===== src/rtl/row_accum768_pkg.sv =====
// Shared widths, FSM encoding and result payload for the row reducer.
package row_accum_pkg;

    localparam int unsigned DATA_WIDTH = 8;
    localparam int unsigned ROW_LEN    = 768;
    localparam int unsigned SUM_WIDTH  = 18;
    localparam int unsigned SQ_WIDTH   = 30;
    localparam int unsigned CNT_WIDTH  = $clog2(ROW_LEN);
    localparam int unsigned PROD_WIDTH = 2 * DATA_WIDTH;

    typedef enum logic {
        IDLE  = 1'b0,
        ACCUM = 1'b1
    } state_t;

    typedef struct packed {
        logic signed [SUM_WIDTH-1:0] row_sum;
        logic signed [SQ_WIDTH-1:0]  sq_sum;
    } row_result_t;

endpackage


===== src/rtl/row_accum768_if.sv =====
// Element stream in, row statistics out.
interface row_accum768_if;
    import row_accum_pkg::*;

    logic signed [DATA_WIDTH-1:0] data_in;
    logic                         data_valid_n;
    logic signed [SUM_WIDTH-1:0]  row_sum;
    logic signed [SQ_WIDTH-1:0]   sq_sum;
    logic                         sum_valid_n;
    logic                         row_busy;

    modport master (
        output data_in, data_valid_n,
        input  row_sum, sq_sum, sum_valid_n, row_busy
    );

    modport slave (
        input  data_in, data_valid_n,
        output row_sum, sq_sum, sum_valid_n, row_busy
    );
endinterface


===== src/rtl/row_accum768_square_reg.sv =====
// Registered signed squarer; kept separate so it can map onto a DSP slice.
module square_reg
    import row_accum_pkg::*;
(
    input  logic                         clk_p,
    input  logic                         rst_n,
    input  logic                         en,
    input  logic signed [DATA_WIDTH-1:0] a,
    output logic        [PROD_WIDTH-1:0] p
);

    logic signed [PROD_WIDTH-1:0] prod_c;

    // Square is never negative, so the full product width is a plain magnitude.
    assign prod_c = a * a;

    // Capture the product alongside the sampled element.
    always_ff @(posedge clk_p or negedge rst_n) begin
        if (!rst_n) begin
            p <= '0;
        end else if (en) begin
            p <= prod_c;
        end
    end

endmodule


===== src/rtl/row_accum768.sv =====
// Streaming row reducer: per-row sum and sum of squares of INT8 activations.
module row_accum768
    import row_accum_pkg::*;
(
    input  logic           clk_p,
    input  logic           rst_n,
    row_accum768_if.slave  bus
);

    // Exact range check: a full row of the most negative value must fit.
    localparam longint unsigned SUM_MAG = 64'(ROW_LEN) << (DATA_WIDTH - 1);
    localparam longint unsigned SQ_MAG  = 64'(ROW_LEN) << (2 * DATA_WIDTH - 2);
    localparam longint unsigned SUM_LIM = 64'(1) << (SUM_WIDTH - 1);
    localparam longint unsigned SQ_LIM  = 64'(1) << (SQ_WIDTH - 1);

    if (ROW_LEN < 2 || SUM_MAG > SUM_LIM || SQ_MAG >= SQ_LIM) begin : g_param_check
        $error("row_accum768: parameter set cannot hold a full row without overflow");
    end

    logic                        sample_c;
    logic                        first_c;
    logic                        last_c;
    logic [CNT_WIDTH-1:0]        elem_cnt;
    logic signed [SUM_WIDTH-1:0] d1;
    logic                        v1;
    logic                        f1;
    logic                        l1;
    logic [PROD_WIDTH-1:0]       p1;
    logic signed [SQ_WIDTH-1:0]  p1_ext;
    logic signed [SUM_WIDTH-1:0] acc_sum;
    logic signed [SQ_WIDTH-1:0]  acc_sq;
    row_result_t                 fin;
    logic                        fin_v;
    state_t                      state;
    state_t                      state_nxt;

    assign sample_c = ~bus.data_valid_n;
    assign first_c  = (elem_cnt == '0);
    assign last_c   = (elem_cnt == CNT_WIDTH'(ROW_LEN - 1));
    assign p1_ext   = SQ_WIDTH'(p1);

    // Position of the next element within its row.
    always_ff @(posedge clk_p or negedge rst_n) begin
        if (!rst_n) begin
            elem_cnt <= '0;
        end else if (sample_c) begin
            elem_cnt <= last_c ? '0 : elem_cnt + CNT_WIDTH'(1);
        end
    end

    // Stage 1: sign-extended element plus first/last tags.
    always_ff @(posedge clk_p or negedge rst_n) begin
        if (!rst_n) begin
            d1 <= '0;
            v1 <= 1'b0;
            f1 <= 1'b0;
            l1 <= 1'b0;
        end else begin
            v1 <= sample_c;
            if (sample_c) begin
                d1 <= SUM_WIDTH'(bus.data_in);
                f1 <= first_c;
                l1 <= last_c;
            end
        end
    end

    square_reg u_square (
        .clk_p (clk_p),
        .rst_n (rst_n),
        .en    (sample_c),
        .a     (bus.data_in),
        .p     (p1)
    );

    // Stage 2: load on first element so back-to-back rows need no clear.
    always_ff @(posedge clk_p or negedge rst_n) begin
        if (!rst_n) begin
            acc_sum <= '0;
            acc_sq  <= '0;
            fin     <= '0;
            fin_v   <= 1'b0;
        end else begin
            fin_v <= v1 & l1;
            if (v1) begin
                acc_sum <= f1 ? d1     : acc_sum + d1;
                acc_sq  <= f1 ? p1_ext : acc_sq + p1_ext;
            end
            if (v1 && l1) begin
                fin.row_sum <= acc_sum + d1;
                fin.sq_sum  <= acc_sq + p1_ext;
            end
        end
    end

    // Final result retimed once more into the output register.
    always_ff @(posedge clk_p or negedge rst_n) begin
        if (!rst_n) begin
            bus.row_sum     <= '0;
            bus.sq_sum      <= '0;
            bus.sum_valid_n <= 1'b1;
        end else begin
            bus.sum_valid_n <= ~fin_v;
            if (fin_v) begin
                bus.row_sum <= fin.row_sum;
                bus.sq_sum  <= fin.sq_sum;
            end
        end
    end

    // A new first element wins over completion of the previous row.
    always_comb begin
        state_nxt = state;
        if (sample_c && first_c) begin
            state_nxt = ACCUM;
        end else if (v1 && l1) begin
            state_nxt = IDLE;
        end
    end

    // State register; row_busy is registered from next-state terms.
    always_ff @(posedge clk_p or negedge rst_n) begin
        if (!rst_n) begin
            state        <= IDLE;
            bus.row_busy <= 1'b0;
        end else begin
            state        <= state_nxt;
            bus.row_busy <= (state_nxt == ACCUM) | sample_c;
        end
    end

endmodule


===== src/flat_wrapper.sv =====
// flat-port wrapper written by rule: the top's interface ports become plain ports
module row_accum768_flat import row_accum_pkg::*;
  (clk_p, rst_n, bus_data_in, bus_data_valid_n, bus_row_sum, bus_sq_sum, bus_sum_valid_n, bus_row_busy);
  row_accum768_if bus_i ();
  input  logic clk_p;
  input  logic rst_n;
  input wire logic [$bits(bus_i.data_in)-1:0] bus_data_in;
  input wire logic [$bits(bus_i.data_valid_n)-1:0] bus_data_valid_n;
  output wire logic [$bits(bus_i.row_sum)-1:0] bus_row_sum;
  output wire logic [$bits(bus_i.sq_sum)-1:0] bus_sq_sum;
  output wire logic [$bits(bus_i.sum_valid_n)-1:0] bus_sum_valid_n;
  output wire logic [$bits(bus_i.row_busy)-1:0] bus_row_busy;
  assign bus_i.data_in = bus_data_in;
  assign bus_i.data_valid_n = bus_data_valid_n;
  assign bus_row_sum = bus_i.row_sum;
  assign bus_sq_sum = bus_i.sq_sum;
  assign bus_sum_valid_n = bus_i.sum_valid_n;
  assign bus_row_busy = bus_i.row_busy;
  row_accum768 u_core (.clk_p(clk_p), .rst_n(rst_n), .bus(bus_i));
endmodule

===== config.mk =====
export PLATFORM = asap7
export DESIGN_NAME = row_accum768_flat
export DESIGN_NICKNAME = d
export VERILOG_FILES = /design/src/rtl/row_accum768_pkg.sv /design/src/rtl/row_accum768_if.sv /design/src/rtl/row_accum768_square_reg.sv /design/src/rtl/row_accum768.sv /design/src/flat_wrapper.sv
export SDC_FILE = /design/constraint.sdc
export NUM_CORES = 1
export LEC_CHECK = 0
export BUFFER_PORTS_ARGS = -buffer_cell BUFx2_ASAP7_75t_R
export CORE_AREA = 1.5 1.5 20.1 20.3
export CORNER = TC
export CTS_CLUSTER_SIZE = 12
export DETAILED_ROUTE_END_ITERATION = 7
export DIE_AREA = 0 0 21.6 21.8
export MAX_ROUTING_LAYER = M5
export PLACE_DENSITY = 0.78
export SKIP_CTS_REPAIR_TIMING = 1
export SLEW_MARGIN = 20
export SYNTH_ARGS = -nofsm -noshare
export SYNTH_HDL_FRONTEND = slang
export SYNTH_SLANG_ARGS = --single-unit

===== constraint.sdc =====
# times in ps, capacitances in fF
create_clock -name clk_p -period 607 [get_ports clk_p]
set_input_delay 30.35 -clock clk_p [delete_from_list [all_inputs] [get_ports clk_p]]
set_output_delay 30.35 -clock clk_p [all_outputs]
set_load 0.5 [all_outputs]

==> results.md, run 1 <==
* Sequential area share after synthesis at 38.8%
* PD cells at 8110 nW/um^2
* RSZ-0062 raised after global routing: no
* Mean post-synth cell area at around 0.14 um^2
* Tcrit/Tclk final at 88.3%
* Worst vdd ir at 3.00 mV
* WL M3 at 1570 um
* Initial Utilization at 51.3%
* Chip Width at 21.6 um
* CTS tree: built
* Min-delay src: bus_data_in[0]
* Worst-Margin Slew at around 200 ps
* Total global-route track usage at 10.6%
* CP endpoint kind: flop
* Ports at 61
* Synth-to-layout area growth at 10.7%
* Ant. Diodes at 0
* Die H at between 20 and 25 um
* Yosys reg bits at 182
* Final Non-Filler Cells at 1,678
* Post-Place Cells at ~1.6k
* Syn Inst Count at 1,310
* Max Transition Viols Final at 0
* Status: completed
* Most frequent cells in the layout: 228 x INVx1, 182 x DFFASRHQNx1, 182 x TIEHIx1, 107 x AO21x1, 102 x OA21x2
* Post-Route WL at 3170 um
* Synth Flop Type: DFFASRHQNx1
* H-tree depth at 4
* CP max FO at 13
* Data required time of the worst path at 670 ps
* Critical path origin: bus_data_in[3]
* Total CTS buffers at 17
* Die ar. at 471 um^2
* First-pass GRT wire length at 5190 um
* Share of cells above drive strength 1 at 31.8%
* M4 WL at 303 um
* Row count at 69
* Slew margin rel. at 37.1%
* M2 usage at between 20% and 30%
* Synth Warn # at 1
* Placer congestion estimate at 0.630
* Worst-skew pair later-pin latency at 89 ps
* Avg WL per Cell at 1.89 um
* R2R Path Start: u_core.acc_sum[0]
* FMAX at 1870 MHz
* Synthesized area at 178 um^2
* Grt M4 use at ~1.4%
* Clock Sinks at 182
* Period minus WS final at 536 ps
* Drt first pass iters at 4
* Clk buf depth at 2
* Vias in the first global route at between 10k and 15k
* Vias per Instance at 7.02
* Port Buf Inserts at 60
* Root buf cell: BUFx4
* Final hold vios at 0
* Nets at 1,563
* Post-DRT Antenna Nets at 0
* Total power at 0.00160 W
* Core area at 346 um^2
* Async set or reset register ratio after synthesis at 100%
* 1st-iter DRT viols at about 360
* Setup violators final at 0
* M2 Wirelength at 1250 um
* Yosys cell types at 39
* Clock transition at path regs at 17 ps
* Max-cap violations at 0
* Leak at around 140 nW
* M3 Use GR at around 16%
* Skew final at roughly 7.8 ps
* Gr ovfl total at 0
* Placed wire-length estimate at 2270 um
* Most common cell after layout, fill and taps aside: INVx1
* Largest net degree at the start of global routing at 98
* Worst Setup Path Type: input port to flop
* Crit path launch type: input port
* Worst path arrival time at approximately 600 ps
* GRT busiest layer: M2
* DRC errors left at 0
* Via count at 11.8k
* Worst Hold Class: input port to flop
## cells by family (layout without fill, tap and decap cells)
kind of cell	count (synthesis)	after routing	share of synthesized area, %
simple gates	307	307	15.7
flops	182	182	38.8
buf+inv	310	359	9.09
compound gates	353	353	22.1
xor+xnor	100	100	9.03
other cells	1	182	0.0246
fa+ha+maj	57	57	5.23
## synthesized netlist by cell type (all sizes together), types with 28 or more instances
master,instances,area [um^2]
INV,231,10.1
DFFASRHQN,182,69.0
AO21,107,9.36
OA21,102,10.4
NAND2,91,7.96
BUF,79,6.05
AND2,78,6.82
XNOR2,70,11.2
OR3,35,3.08
MAJ,32,4.20
XOR2,30,4.81
AND3,29,2.54
AO22,28,3.67
## metal layers
metal	vias to the layer above	part of all wire [%]
M1	4500	-
M2	6603	40
M3	638	50
M4	43	9.6
M5	0	1.3
M6	0	0
M7	-	0
## path summary, 6_finish.rpt
| path | end | slack, ps | depth (start not counted) |
|---|---|---|---|
| setup / recovery | u_core.u_square.p[13] | 71 | 18 |
| hold / removal | u_core.u_square.p[2] | 3 | 4 |
| setup reg to reg | u_core.acc_sum[17] | 81 | 13 |
| hold reg to reg | u_core.fin[17] | 58 | 1 |
| max in group asynchronous | u_core.state | 462 | 5 |
| min in group asynchronous | u_core.bus.row_sum[14] | 3 | 4 |
## power breakdown
group          leakage [nW]  internal [W]  switching (W)
Sequential             28.5      0.000342       0.000105
Combinational           104      0.000476       0.000390
Clock                  7.04      0.000141       0.000141
## worst max-delay path, cell delays in order
cell and delay (ps):
BUFx2 14, BUFx2 19, BUFx3 31, AND2x2 38, OAI22x1 15, AO21x1 23
AO32x1 29, INVx1 14, FAx1 96, FAx1 50, MAJx2 39, MAJx2 30
MAJx2 29, MAJx2 32, MAJx2 30, MAJx2 29, XNOR2x2 29, OA21x2 20
## registers in the layout, indices dropped and copies added, names as in the netlist
register,count
u_core.bus.row_busy,1
u_core.d1,7
u_core.l1,1
u_core.fin,48
u_core.state,1
u_core.fin_v,1
u_core.bus.sum_valid_n,1
u_core.acc_sum,18
u_core.acc_sq,30
u_core.elem_cnt,10
u_core.f1,1
u_core.v1,1
u_core.bus.row_sum,18
u_core.u_square.p,14
u_core.bus.sq_sum,30
## final cells by class
cell class	count	area [um^2]
fillers	1744	149
multi-input cells	817	92.6
flip-flops and latches	182	69.0
inverters	231	10.1
tie cells	182	7.96
repair buffers	96	7.41
well taps	138	4.02
clock buffers	21	3.89
clock inverters	11	1.72
## metrics by stage
| step | setup TNS (ps) | util (%) | hold WS [ps] | instance area (um^2) | setup WS [ps] |
|---|---|---|---|---|---|
| after floorplan | 0 | - | 3.68 | 186 | 0.425 |
| after global placement | 0 | 55.0 | 60.2 | 190 | 10.8 |
| after detailed placement | -0.590 | 55.0 | 60.5 | 190 | -0.590 |
| after CTS | 0 | 56.6 | -26.4 | 196 | 79.9 |
| after global routing | 0 | 56.9 | 0.566 | 197 | 52.5 |
| final | 0 | 56.9 | 2.54 | 197 | 70.9 |
Power figures use the tool's default switching activity.
==> run 2, diff against run 1 <==
PLACE_DENSITY = 0.76   (was 0.78)
==> run 2 against run 1 <==
Effect of this change:
- sequential share of layout area down 0.12 points
- clock-buffer cell count decreased by 3
- non-clock buffer count shrank 2
- flip-flop and latch count is the same
==> results.md, run 2 (synthesis results as in run 1) <==
* 1st-iter DRT viols at 344 (was 356)
* M4 WL at 261 um (was 303 um)
* Chip Width at 21.6 um (unchanged)
* Nets at 1,561 (was 1,563)
* Total global-route track usage at 10.7% (was 10.6%)
* CTS tree: built (unchanged)
* Largest reg by FF count: u_core.fin (unchanged)
* Vias per Instance at 7.09 (was 7.02)
* CP max FO at 13 (unchanged)
* Synth-to-layout area growth at 11.1% (was 10.7%)
* WL M3 at 1600 um (was 1570 um)
* Drt first pass iters at 4 (unchanged)
* Setup violators final at 0 (unchanged)
* CP endpoint kind: flop (unchanged)
* Clock transition at path regs at 19 ps (was 17 ps)
* Period minus WS final at 533 ps (was 536 ps)
* Slew margin rel. at 40.6% (was 37.1%)
* Worst path arrival time at 596 ps (was 600 ps)
* Tcrit/Tclk final at 87.8% (was 88.3%)
* Gr ovfl total at 0 (unchanged)
* FMAX at 1880 MHz (was 1870 MHz)
* Leak at 140 nW (about the same)
* Placed wire-length estimate at 2240 um (was 2270 um)
* Total CTS buffers at 17 (unchanged)
* FILL cells at 1,727 (was 1,744)
* Setup TNS at 0 ps (unchanged)
* Share of cells above drive strength 1 at 31.7% (was 31.8%)
* Ports at 61 (unchanged)
* Clock Sinks at 182 (unchanged)
* Largest net degree at the start of global routing at 108 (was 98)
* Most common cell after layout, fill and taps aside: INVx1 (unchanged)
* Core area at 346 um^2 (unchanged)
* Data required time of the worst path at 670 ps (about the same)
* Dpl cell area at 190 um^2 (about the same)
* Max-cap violations at 0 (unchanged)
* M2 Wirelength at 1310 um (was 1250 um)
* Placer congestion estimate at 0.607 (was 0.630)
* Max Transition Viols Final at 0 (unchanged)
* DRC errors left at 0 (unchanged)
* RSZ-0062 raised after global routing: no (unchanged)
* Worst Hold Class: input port to asynchronous set/reset pin (was input port to flop)
* Post-Route WL at 3200 um (was 3170 um)
* Clk buf depth at 2 (unchanged)
* Port Buf Inserts at 60 (unchanged)
* Worst Setup Path Type: input port to flop (unchanged)
* Status: completed (unchanged)
* Die ar. at 471 um^2 (unchanged)
* Top Registers: u_core.fin (48), u_core.acc_sq (30), u_core.bus.sq_sum (30) (unchanged)
* Avg WL per Cell at 1.91 um (was 1.89 um)
* Crit path launch type: input port (unchanged)
* Skew final at 7.64 ps (was 7.81 ps)
* Initial Utilization at 51.3% (unchanged)
* Ant. Diodes at 0 (unchanged)
* Worst-Margin Slew at 190 ps (was 201 ps)
* PD cells at 8110 nW/um^2 (about the same)
* Final hold vios at 0 (unchanged)
* Final instance area at 197 um^2 (about the same)
* Number of flip-flops in the largest register at 48 (unchanged)
* H-tree depth at 4 (unchanged)
* Worst-skew pair later-pin latency at 88 ps (was 89 ps)
* Most frequent cells in the layout: 228 x INVx1, 182 x DFFASRHQNx1, 182 x TIEHIx1, 107 x AO21x1, 102 x OA21x2 (unchanged)
* Vias in the first global route at 10.5k (was 10.8k)
* Uppermost layer routed: M5 (unchanged)
* Root buf cell: BUFx4 (unchanged)
* Row count at 69 (unchanged)
* First-pass GRT wire length at 5180 um (was 5190 um)
* Post-DRT Antenna Nets at 0 (unchanged)
* Via count at 11.9k (was 11.8k)
* Die H at 21.8 um (unchanged)
* Worst vdd ir at 2.93 mV (was 3.00 mV)
## run 2: cell types whose count changed in the layout (fill, tap and decap cells not counted), sizes merged
cell,previous run,this run
CKINVDC,3,6
BUF,117,112
## run 2: worst max-delay path: stages
cell     delay [ps]
BUFx2            13
BUFx2            19
BUFx3            32
AND2x2           39
OAI22x1          15
AO21x1           23
AO32x1           30
INVx1            14
FAx1             92
FAx1             48
MAJx2            38
MAJx2            29
MAJx2            30
MAJx2            32
MAJx2            30
MAJx2            29
XNOR2x2          29
OA21x2           20
## run 2: final timing paths
kind	cells past startpoint	end	slack [ps]	startpoint
min	4	u_core.bus.sq_sum[28]	2	rst_n
min in group clk_p	2	u_core.u_square.p[3]	6	bus_data_valid_n
min reg2reg	1	u_core.fin[17]	58	u_core.fin[17]
max reg2reg	13	u_core.acc_sum[17]	74	u_core.acc_sum[0]
max in group asynchronous	5	u_core.f1	449	rst_n
max	18	u_core.u_square.p[13]	74	bus_data_in[3]
## run 2: per-stage QoR
stage	total power (W)	setup WS (ps)	hold WS, ps	utilization (%)	instances
after CTS	0.00160	77.3	-23.6	56.8	1665
after global routing	0.00166	57.2	2.42	57.0	1676
after global placement	0.00129	10.7	57.8	55.0	1633
after floorplan	0.00125	0.425	3.68	-	1491
final	0.00160	73.8	1.99	57.0	1676
after detailed placement	0.00131	2.71	58.5	55.0	1633
## run 2: layout make-up
class                           count  area (um^2)  area share (%)
Multi-Input combinational cell    817         92.6            46.9
Sequential cell                   182         69.0            34.9
Inverter                          231         10.1            5.14
Tie cell                          182         7.96            4.03
Timing Repair Buffer               94         7.35            3.72
Tap cell                          138         4.02            2.04
Clock buffer                       18         3.54            1.79
Clock inverter                     14         2.78            1.41
## run 2: layer usage
layer	vias to the layer above	GRT usage, %
M1	4496	-
M2	6775	21.1
M5	0	1.31
M7	-	-
M3	585	16.1
M6	0	-
M4	31	1.55
## run 2: report_power, final
part	switching, W	internal [W]
Combinational	0.000387	0.000476
Sequential	0.000106	0.000342
Clock	0.000154	0.000136
Total	0.000647	0.000954
==> run 3, diff against run 2 <==
CORE_AREA = 1.5 1.5 27.8 14.9   (was 1.5 1.5 20.1 20.3)
DIE_AREA = 0 0 29.3 16.4   (was 0 0 21.6 21.8)
PLACE_DENSITY = 0.75   (was 0.76)
==> run 3 against run 2 <==
Effect of this change:
- clock power is 29% higher
- clock-buffer cell count fell by 1
- die area grew 2.0%
- sequential power grew 0.9%
- global-route usage is 0.61 points higher
- clock skew grew 1.9 ps
- critical path type unchanged
- critical endpoint unchanged
- largest cell class unchanged
==> results.md, run 3 (synthesis results as in run 1) <==
* Status: completed (unchanged)
* R2R cell count at 13 (unchanged)
* CP max FO at 15 (was 13)
* M2 Wirelength at 1420 um (was 1310 um)
* Critical path origin: bus_data_in[4] (was bus_data_in[3])
* Die ar. at 481 um^2 (was 471 um^2)
* Post-DRT Antenna Nets at 0 (unchanged)
* Clock transition at path regs at 17 ps (was 19 ps)
* Worst path arrival time at 601 ps (was 596 ps)
* PD cells at 8470 nW/um^2 (was 8110 nW/um^2)
* Crit path to: u_core.u_square.p[13] (unchanged)
* Share of cells above drive strength 1 at 31.6% (was 31.7%)
* Die H at 16.4 um (was 21.8 um)
* Leak at 144 nW (was 140 nW)
* R2R Path Start: u_core.acc_sum[0] (unchanged)
* FILL cells at 1,742 (was 1,727)
* Tcrit/Tclk final at 90.2% (was 87.8%)
* Avg WL per Cell at 2.07 um (was 1.91 um)
* Via count at 12.3k (was 11.9k)
* Vias per Instance at 7.39 (was 7.09)
* H-tree depth at 4 (unchanged)
* Reg-to-Reg End: u_core.acc_sum[17] (unchanged)
* Clk buf depth at 2 (unchanged)
* CTS tree: built (unchanged)
* Crit path launch type: input port (unchanged)
* Fin util at 57.4% (was 57.0%)
* Initial Utilization at 51.2% (was 51.3%)
* DRC errors left at 0 (unchanged)
* Placer congestion estimate at 0.618 (was 0.607)
* Data required time of the worst path at 660 ps (was 670 ps)
* Post-Place Cells at 1,620 (was 1,633)
* Port Buf Inserts at 60 (unchanged)
* Final Hold Slack at 3.06 ps (was 1.99 ps)
* Skew final at 9.55 ps (was 7.64 ps)
* Worst Hold Class: input port to flop (was input port to asynchronous set/reset pin)
* Ant. Diodes at 0 (unchanged)
* Core area at 347 um^2 (was 346 um^2)
* Max Transition Viols Final at 0 (unchanged)
* Number of flip-flops in the largest register at 48 (unchanged)
* Row count at 49 (was 69)
* Top Registers: u_core.fin (48), u_core.acc_sq (30), u_core.bus.sq_sum (30) (unchanged)
* WL M3 at 1560 um (was 1600 um)
* Worst Setup Path Type: input port to flop (unchanged)
* Most frequent cells in the layout: 228 x INVx1, 182 x DFFASRHQNx1, 182 x TIEHIx1, 107 x AO21x1, 102 x OA21x2 (unchanged)
* Setup violators final at 0 (unchanged)
* 1st-iter DRT viols at 376 (was 344)
* Total CTS buffers at 17 (unchanged)
* Root buf cell: BUFx8 (was BUFx4)
* Setup TNS at 0 ps (unchanged)
* Period minus WS final at 547 ps (was 533 ps)
* Drt first pass iters at 3 (was 4)
* Largest net degree at the start of global routing at 82 (was 108)
* Worst-Margin Slew at 216 ps (was 190 ps)
* Final hold vios at 0 (unchanged)
* Final Non-Filler Cells at 1,659 (was 1,676)
* M4 WL at 382 um (was 261 um)
* Slew margin rel. at 32.5% (was 40.6%)
* Post-Route WL at 3440 um (was 3200 um)
* Max-cap violations at 0 (unchanged)
* Most common cell after layout, fill and taps aside: INVx1 (unchanged)
* Worst-skew pair later-pin latency at 84 ps (was 88 ps)
* R2r setup slk at 73 ps (was 74 ps)
* Total global-route track usage at 11.3% (was 10.7%)
* CP endpoint kind: flop (unchanged)
* FMAX at 1830 MHz (was 1880 MHz)
* Gr ovfl total at 0 (unchanged)
* RSZ-0062 raised after global routing: no (unchanged)
* Largest reg by FF count: u_core.fin (unchanged)
* Worst vdd ir at 3.16 mV (was 2.93 mV)
* First-pass GRT wire length at 5480 um (was 5180 um)
* Total power at 0.00169 W (was 0.00160 W)
* Synth-to-layout area growth at 12.1% (was 11.1%)
* Placed wire-length estimate at 2470 um (was 2240 um)
* Chip Width at 29.3 um (was 21.6 um)
* Nets at 1,559 (was 1,561)
* Cell count of the worst hold path at 3
* Min-delay src: bus_data_in[1]
* Clock Sinks at 182 (unchanged)
* Ports at 61 (unchanged)
* Vias in the first global route at 10.9k (was 10.5k)
-- run 3: power breakdown --
part           internal [W]  switching (W)  total (W)
Combinational      0.000475       0.000387   0.000862
Sequential         0.000343       0.000109   0.000452
Clock              0.000203       0.000170   0.000374
Total               0.00102       0.000666    0.00169
-- run 3: worst min-delay path by stage --
| stage | slack (ps) | endpoint |
|---|---|---|
| after CTS | -44 | u_core.bus.sq_sum[26] |
| after floorplan | 4 | u_core.bus.sum_valid_n |
| after global routing | 0.2 | u_core.d1[1] |
| after global placement | 48 | u_core.bus.sq_sum[26] |
| after detailed placement | 48 | u_core.bus.sq_sum[26] |
| final | 3 | u_core.d1[1] |
-- run 3: area by class of cell --
class                      instances  area [um^2]  area share, %
clock buffer                      17         5.31           2.66
tie                              182         7.96           4.00
clock inverter                    15         3.11           1.56
tap                              123         3.59           1.80
multi-input combinational        817         92.6           46.5
timing repair buffer              92         7.49           3.76
inverter                         231         10.1           5.09
sequential                       182         69.0           34.6
-- run 3: worst max-delay path: stages --
cell     delay, ps
BUFx2           15
BUFx2           36
INVx1           20
OA211x2         31
INVx1            8
AO32x1          29
AO32x1          31
INVx1           14
FAx1            96
FAx1            51
MAJx2           40
MAJx2           30
MAJx2           29
MAJx2           32
MAJx2           30
MAJx2           29
XNOR2x2         29
OA21x2          20
-- run 3: layer usage --
layer  up-vias  share of wire [%]  track usage [%]
M3         788                 45             15.7
M2        6900                 41             22.7
M1        4493                  -                -
M7           -                  0                -
M5           0                2.2             1.87
M4          76                 11             2.26
M6           0                  0                -
-- run 3: metrics by stage --
| step | cell area (um^2) | setup WS (ps) |
|---|---|---|
| final | 199 | 59.5 |
| after global routing | 199 | 48.5 |
| after CTS | 199 | 73.6 |
| after detailed placement | 190 | -2.16 |
| after global placement | 190 | 10.5 |
| after floorplan | 186 | 0.425 |
